<file path="src/rtl/alu_muldiv_seq.sv">
// Sequential RV64M multiply/divide unit: shift-add multiplier and restoring divider, one bit per cycle.
// Optional macro ALU_MUL_FAST_EN: MUL* use a single combinational multiplier and finish one edge after accept.
module alu_muldiv_seq #(
  parameter int XLEN = 64,
  parameter int OPW  = 3
) (
  input  logic            i_Clk,
  input  logic            i_Rst_n,
  input  logic            i_Valid,
  output logic            o_Ready,
  input  logic [OPW-1:0]  i_Op,
  input  logic [XLEN-1:0] i_Rs1,
  input  logic [XLEN-1:0] i_Rs2,
  input  logic            i_Flush,
  output logic            o_Valid,
  input  logic            i_Ready,
  output logic [XLEN-1:0] o_Result,
  output logic            o_Zero
);

  localparam int CW = $clog2(XLEN);

  typedef enum logic [1:0] {IDLE, BUSY, DONE} state_t;

  state_t            state;
  logic [OPW-1:0]    op_reg;
  logic [XLEN-1:0]   hi_reg, lo_reg, b_reg;
  logic              neg_reg, rneg_reg;
  logic [CW-1:0]     count_reg;
  logic [XLEN-1:0]   result_reg;
  logic              zero_reg, ready_reg, valid_reg;

  // Accept-side decode: operand signedness, magnitudes and the no-iteration divide cases
  logic              is_div, a_sgn, b_sgn, a_neg, b_neg, div_zero, div_ovf;
  logic [XLEN-1:0]   a_mag, b_mag, special_result;
  logic              mul_fast;
  logic [2*XLEN-1:0] fast_prod, fast_prod_s;
  logic [XLEN-1:0]   fast_result;

  always_comb begin
    is_div   = i_Op[2];
    a_sgn    = is_div ? ~i_Op[0] : (i_Op[1:0] != 2'd3);
    b_sgn    = is_div ? ~i_Op[0] : ~i_Op[1];
    a_neg    = a_sgn & i_Rs1[XLEN-1];
    b_neg    = b_sgn & i_Rs2[XLEN-1];
    a_mag    = a_neg ? -i_Rs1 : i_Rs1;
    b_mag    = b_neg ? -i_Rs2 : i_Rs2;
    div_zero = is_div & (i_Rs2 == '0);
    div_ovf  = is_div & ~i_Op[0] & (i_Rs1 == {1'b1, {(XLEN-1){1'b0}}}) & (&i_Rs2);
    if (div_zero)
      special_result = i_Op[1] ? i_Rs1 : '1;
    else
      special_result = i_Op[1] ? '0 : i_Rs1;
`ifdef ALU_MUL_FAST_EN
    fast_prod = a_mag * b_mag;
    mul_fast  = ~is_div;
`else
    fast_prod = '0;
    mul_fast  = 1'b0;
`endif
    fast_prod_s = (a_neg ^ b_neg) ? -fast_prod : fast_prod;
    fast_result = (i_Op[1:0] == 2'd0) ? fast_prod_s[XLEN-1:0] : fast_prod_s[2*XLEN-1:XLEN];
  end

  // One iteration step; multiply and divide share the hi/lo/b registers
  logic [XLEN:0]     sum;
  logic [XLEN-1:0]   hi_sh, diff, hi_next, lo_next;
  logic              ge;
  logic [2*XLEN-1:0] prod, prod_s;
  logic [XLEN-1:0]   quo, rem, iter_result;

  always_comb begin
    sum   = {1'b0, hi_reg} + (lo_reg[0] ? {1'b0, b_reg} : '0);
    hi_sh = {hi_reg[XLEN-2:0], lo_reg[XLEN-1]};
    diff  = hi_sh - b_reg;
    ge    = {hi_reg[XLEN-1], hi_sh} >= {1'b0, b_reg};
    if (op_reg[2]) begin
      hi_next = ge ? diff : hi_sh;
      lo_next = {lo_reg[XLEN-2:0], ge};
    end else begin
      hi_next = sum[XLEN:1];
      lo_next = {sum[0], lo_reg[XLEN-1:1]};
    end
    prod   = {hi_next, lo_next};
    prod_s = neg_reg ? -prod : prod;
    quo    = neg_reg ? -lo_next : lo_next;
    rem    = rneg_reg ? -hi_next : hi_next;
    if (op_reg[2])
      iter_result = op_reg[1] ? rem : quo;
    else
      iter_result = (op_reg[1:0] == 2'd0) ? prod_s[XLEN-1:0] : prod_s[2*XLEN-1:XLEN];
  end

  always_ff @(posedge i_Clk) begin
    if (!i_Rst_n) begin
      state      <= IDLE;
      op_reg     <= '0;
      hi_reg     <= '0;
      lo_reg     <= '0;
      b_reg      <= '0;
      neg_reg    <= 1'b0;
      rneg_reg   <= 1'b0;
      count_reg  <= '0;
      result_reg <= '0;
      zero_reg   <= 1'b0;
      ready_reg  <= 1'b1;
      valid_reg  <= 1'b0;
    end else begin
      case (state)
        IDLE: begin
          if (i_Valid && !i_Flush) begin
            op_reg    <= i_Op;
            neg_reg   <= a_neg ^ b_neg;
            rneg_reg  <= a_neg;
            hi_reg    <= '0;
            lo_reg    <= is_div ? a_mag : b_mag;
            b_reg     <= is_div ? b_mag : a_mag;
            count_reg <= '0;
            ready_reg <= 1'b0;
            if (div_zero || div_ovf) begin
              result_reg <= special_result;
              zero_reg   <= (special_result == '0);
              valid_reg  <= 1'b1;
              state      <= DONE;
            end else if (mul_fast) begin
              result_reg <= fast_result;
              zero_reg   <= (fast_result == '0);
              valid_reg  <= 1'b1;
              state      <= DONE;
            end else begin
              state <= BUSY;
            end
          end
        end
        BUSY: begin
          if (i_Flush) begin
            state     <= IDLE;
            ready_reg <= 1'b1;
          end else begin
            hi_reg    <= hi_next;
            lo_reg    <= lo_next;
            count_reg <= count_reg + 1'b1;
            if (count_reg == CW'(XLEN-1)) begin
              result_reg <= iter_result;
              zero_reg   <= (iter_result == '0);
              valid_reg  <= 1'b1;
              state      <= DONE;
            end
          end
        end
        DONE: begin
          // Flush and hand-off both return to IDLE; the result is simply dropped on flush
          if (i_Flush || i_Ready) begin
            state     <= IDLE;
            valid_reg <= 1'b0;
            ready_reg <= 1'b1;
          end
        end
        default: begin
          state     <= IDLE;
          valid_reg <= 1'b0;
          ready_reg <= 1'b1;
        end
      endcase
    end
  end

  assign o_Ready  = ready_reg;
  assign o_Valid  = valid_reg;
  assign o_Result = result_reg;
  assign o_Zero   = zero_reg;

endmodule

</file>
<file path="config.mk">
export PLATFORM = ihp-sg13g2
export DESIGN_NAME = alu_muldiv_seq
export DESIGN_NICKNAME = d
export VERILOG_FILES = /design/src/rtl/alu_muldiv_seq.sv
export SDC_FILE = /design/constraint.sdc
export NUM_CORES = 2
export LEC_CHECK = 0
export BUFFER_PORTS_ARGS = -buffer_cell sg13g2_buf_4
export CORE_MARGIN = 22
export CORE_UTILIZATION = 52
export CTS_CLUSTER_DIAMETER = 60
export DETAILED_ROUTE_END_ITERATION = 6
export MAX_ROUTING_LAYER = Metal4
export PLACE_DENSITY_LB_ADDON = 0.08
export RECOVER_POWER = 100
export SLEW_MARGIN = 20
export SYNTH_ARGS = -nofsm -noshare
export SYNTH_HDL_FRONTEND = slang
export SYNTH_SLANG_ARGS = --single-unit
</file>
<file path="constraint.sdc">
create_clock -name i_Clk -period 6.6 [get_ports i_Clk]
set_input_delay 0.99 -clock i_Clk [delete_from_list [all_inputs] [get_ports i_Clk]]
set_output_delay 0.99 -clock i_Clk [all_outputs]
set_load 0.02 [all_outputs]
</file>
==> results.toml <==
[status]
status = "finished clean"

[setup_path]
rr_worst_depth = 23
critPathKind = "in -> reg"
crit_start = "i_Rs2[1]"
r2r-start = "lo_reg[63]"
worstPathMaxFanout = 8
worstSetupEndpointType = "flip-flop"
arrival_ns = 6.34
cp.required_ns = 6.78
startpoint_type = "input pin"

[min_path]
hp-start = "o_Result[55]"
min_path_type = "reg -> reg"
hold_depth = 2

[pwr]
leakage_nw = 4330
ir_drop_uv = 4680
pwr_density_cell_nw_per_um2 = 107

[cts]
cts_tree = "done"
hold_buffers = 0
cts_max_path_buffers = 3
clk_latency_ns = 0.31
clk_pin_slew_ns = 0.02
cts_setup_buffers = 0
cts_resized = 0
root_buffer = "buf_16"
cts_buffers = 64
cts_htree_levels = 3
cts_sinks = 272

[global_route]
grt.overflow.total = 0
grt_pass1_vias = 46000
grt_pass1_wl_microns = 352000
antenna_found_initial = 1
grt_start_max_net_pins = 9
track_usage_pct = 23.8

[logic_synthesis]
yosysWarnings = 1
syn-cell-area_sq_um = 74900
synth.top_cell.area_share_pct = 17.8
syn_area_per_cell_sq_um = 11.4
yosys.area.top_type = "dfrbpq_1"
yosysUniqueCellTypes = 41
syn_inst = 6581
ys_ff_latch = 272
synth_sequential_area_ratio_pct = 17.8
synth_top_cells_by_area = "dfrbpq_1, nor2_1, a21oi_1"

[floorplan]
die-width_microns = 424
core_area_sq_um = 143000
die_y_microns = 424
die-area_sq_um = 179000
tap_cells = 0
rows = 100
pin_count = 203
start_util_pct = 52.3

[timing]
worst_pin_slew_ns = 1.03
setup_violations = 0
fin_crit_ns = 6.16
slew_violations = 0
grt_setup_unrepaired = "false"
fmax_mhz = 162
relSlewSlack_pct = 58.8
fin_skew_ns = 0.0114
drv_fanout = 0
hold_viol_final = 0
tns_ns = 0
fin_crit_sh_pct = 93.3

[detailed_routing]
drc = 0
via_count = 48500
drtIter0Drc = 4865
drt-vias-per-instance = 7.14
ant_nets = 0
avgRoutedWirePerCell_microns = 36.2
dr.pass1.iters = 6
drt-total-wl_microns = 246000

[place]
hpwl_microns = 208000
gp_congestion = 0.797
io_buffers = 202

[final_layout]
mostFrequentLayoutCell = "nor2_1"
layout.nets = 6884
postLayoutCoreUtil_pct = 55.0
syn2layout_area_growth_pct = 5.11
drive_gt1_share_pct = 4.15
diodes = 0
final_cell_mix = "nor2_1, buf_1, a21oi_1"

[run]
cap_violations = 0
==> worst paths after layout <==
check                               endpoint  slack (ns)
worst max register to register        o_Zero        0.50
worst min register to register  o_Result[55]        0.30
worst max-delay path            o_Result[57]        0.44
worst min-delay path            o_Result[55]        0.30
==> report_power, final <==
group	total, mW	internal [mW]	switching [mW]
Clock	2.66	1.88	0.781
Combinational	3.22	1.06	2.15
Sequential	2.57	2.45	0.121
==> synthesized netlist by cell type (all sizes together) <==
cell       n
buf     1001
nor2     818
a21oi    599
o21ai    586
nand2    561
xnor2    278
dfrbpq   272
nor3     235
nand3    225
inv      198
a221oi   192
mux2     182
a22oi    180
xor2     153
and2     144
nand2b   133
nor2b    132
nor4     119
nand4    112
or2      112
a21o      95
or3       58
or4       56
and3      48
and4      48
nand3b    43
tiehi      1
==> area by class of cell <==
| cell class | instances | area (sq um) |
|---|---|---|
| Sequential cell | 272 | 13300 |
| Multi-Input combinational cell | 5109 | 51400 |
| Timing Repair Buffer | 831 | 6980 |
| Tie cell | 272 | 1970 |
| Fill cell | 8722 | 64600 |
| Clock inverter | 18 | 131 |
| Inverter | 198 | 1090 |
| Clock buffer | 88 | 3860 |
==> layer usage <==
layer | part of all wire, % | wire, microns | up-vias | GRT usage (%)
Metal4 | 9.2 | 22700 | 0 | 1.29
Metal5 | 0 | 0 | - | -
Metal1 | - | - | 22800 | -
Metal3 | 50 | 122000 | 2877 | 30.8
Metal2 | 41 | 101000 | 22800 | 37.4
==> metrics by stage <==
step / cell area [sq um] / total power [mW] / setup WS, ns / hold WS, ns / instances
CTS: 79400 / 8.32 / 0.782 / 0.301 / 6788
global placement: 75400 / 5.67 / 0.678 / 0.287 / 6682
detailed placement: 75400 / 5.68 / 0.636 / 0.290 / 6682
finish: 78800 / 8.45 / 0.444 / 0.298 / 6788
floorplan: 76900 / 4.85 / 2.25 / 0.265 / 6852
global route: 78800 / 8.73 / 0.124 / 0.305 / 6788
==> cell families after synthesis <==
family          after synthesis  synth area share, %
compound gates             1652                 22.3
xor+xnor                    431                 8.35
buf+inv                    1199                 13.5
flops                       272                 17.8
mux                         182                 4.41
other cells                   1              0.00969
simple gates               2844                 33.6
==> critical path, stage by stage <==
cell and delay [ns]:
buf_1 0.17, nor4_1 0.30, and4_1 0.26, nand4_1 0.39, nor4_1 0.47, nand4_1 0.29, nor4_2 0.22, nand4_1 0.23
or3_1 0.23, nor4_2 0.16, nor2b_2 0.17, nand3_1 0.21, nor4_2 0.22, nand2b_2 0.11, or3_1 0.35, o21ai_1 0.22
or3_1 0.18, nand2_1 0.28, inv_1 0.36, buf_1 0.26, o21ai_1 0.12, a21oi_1 0.10
(Power assumes the default switching activity.)
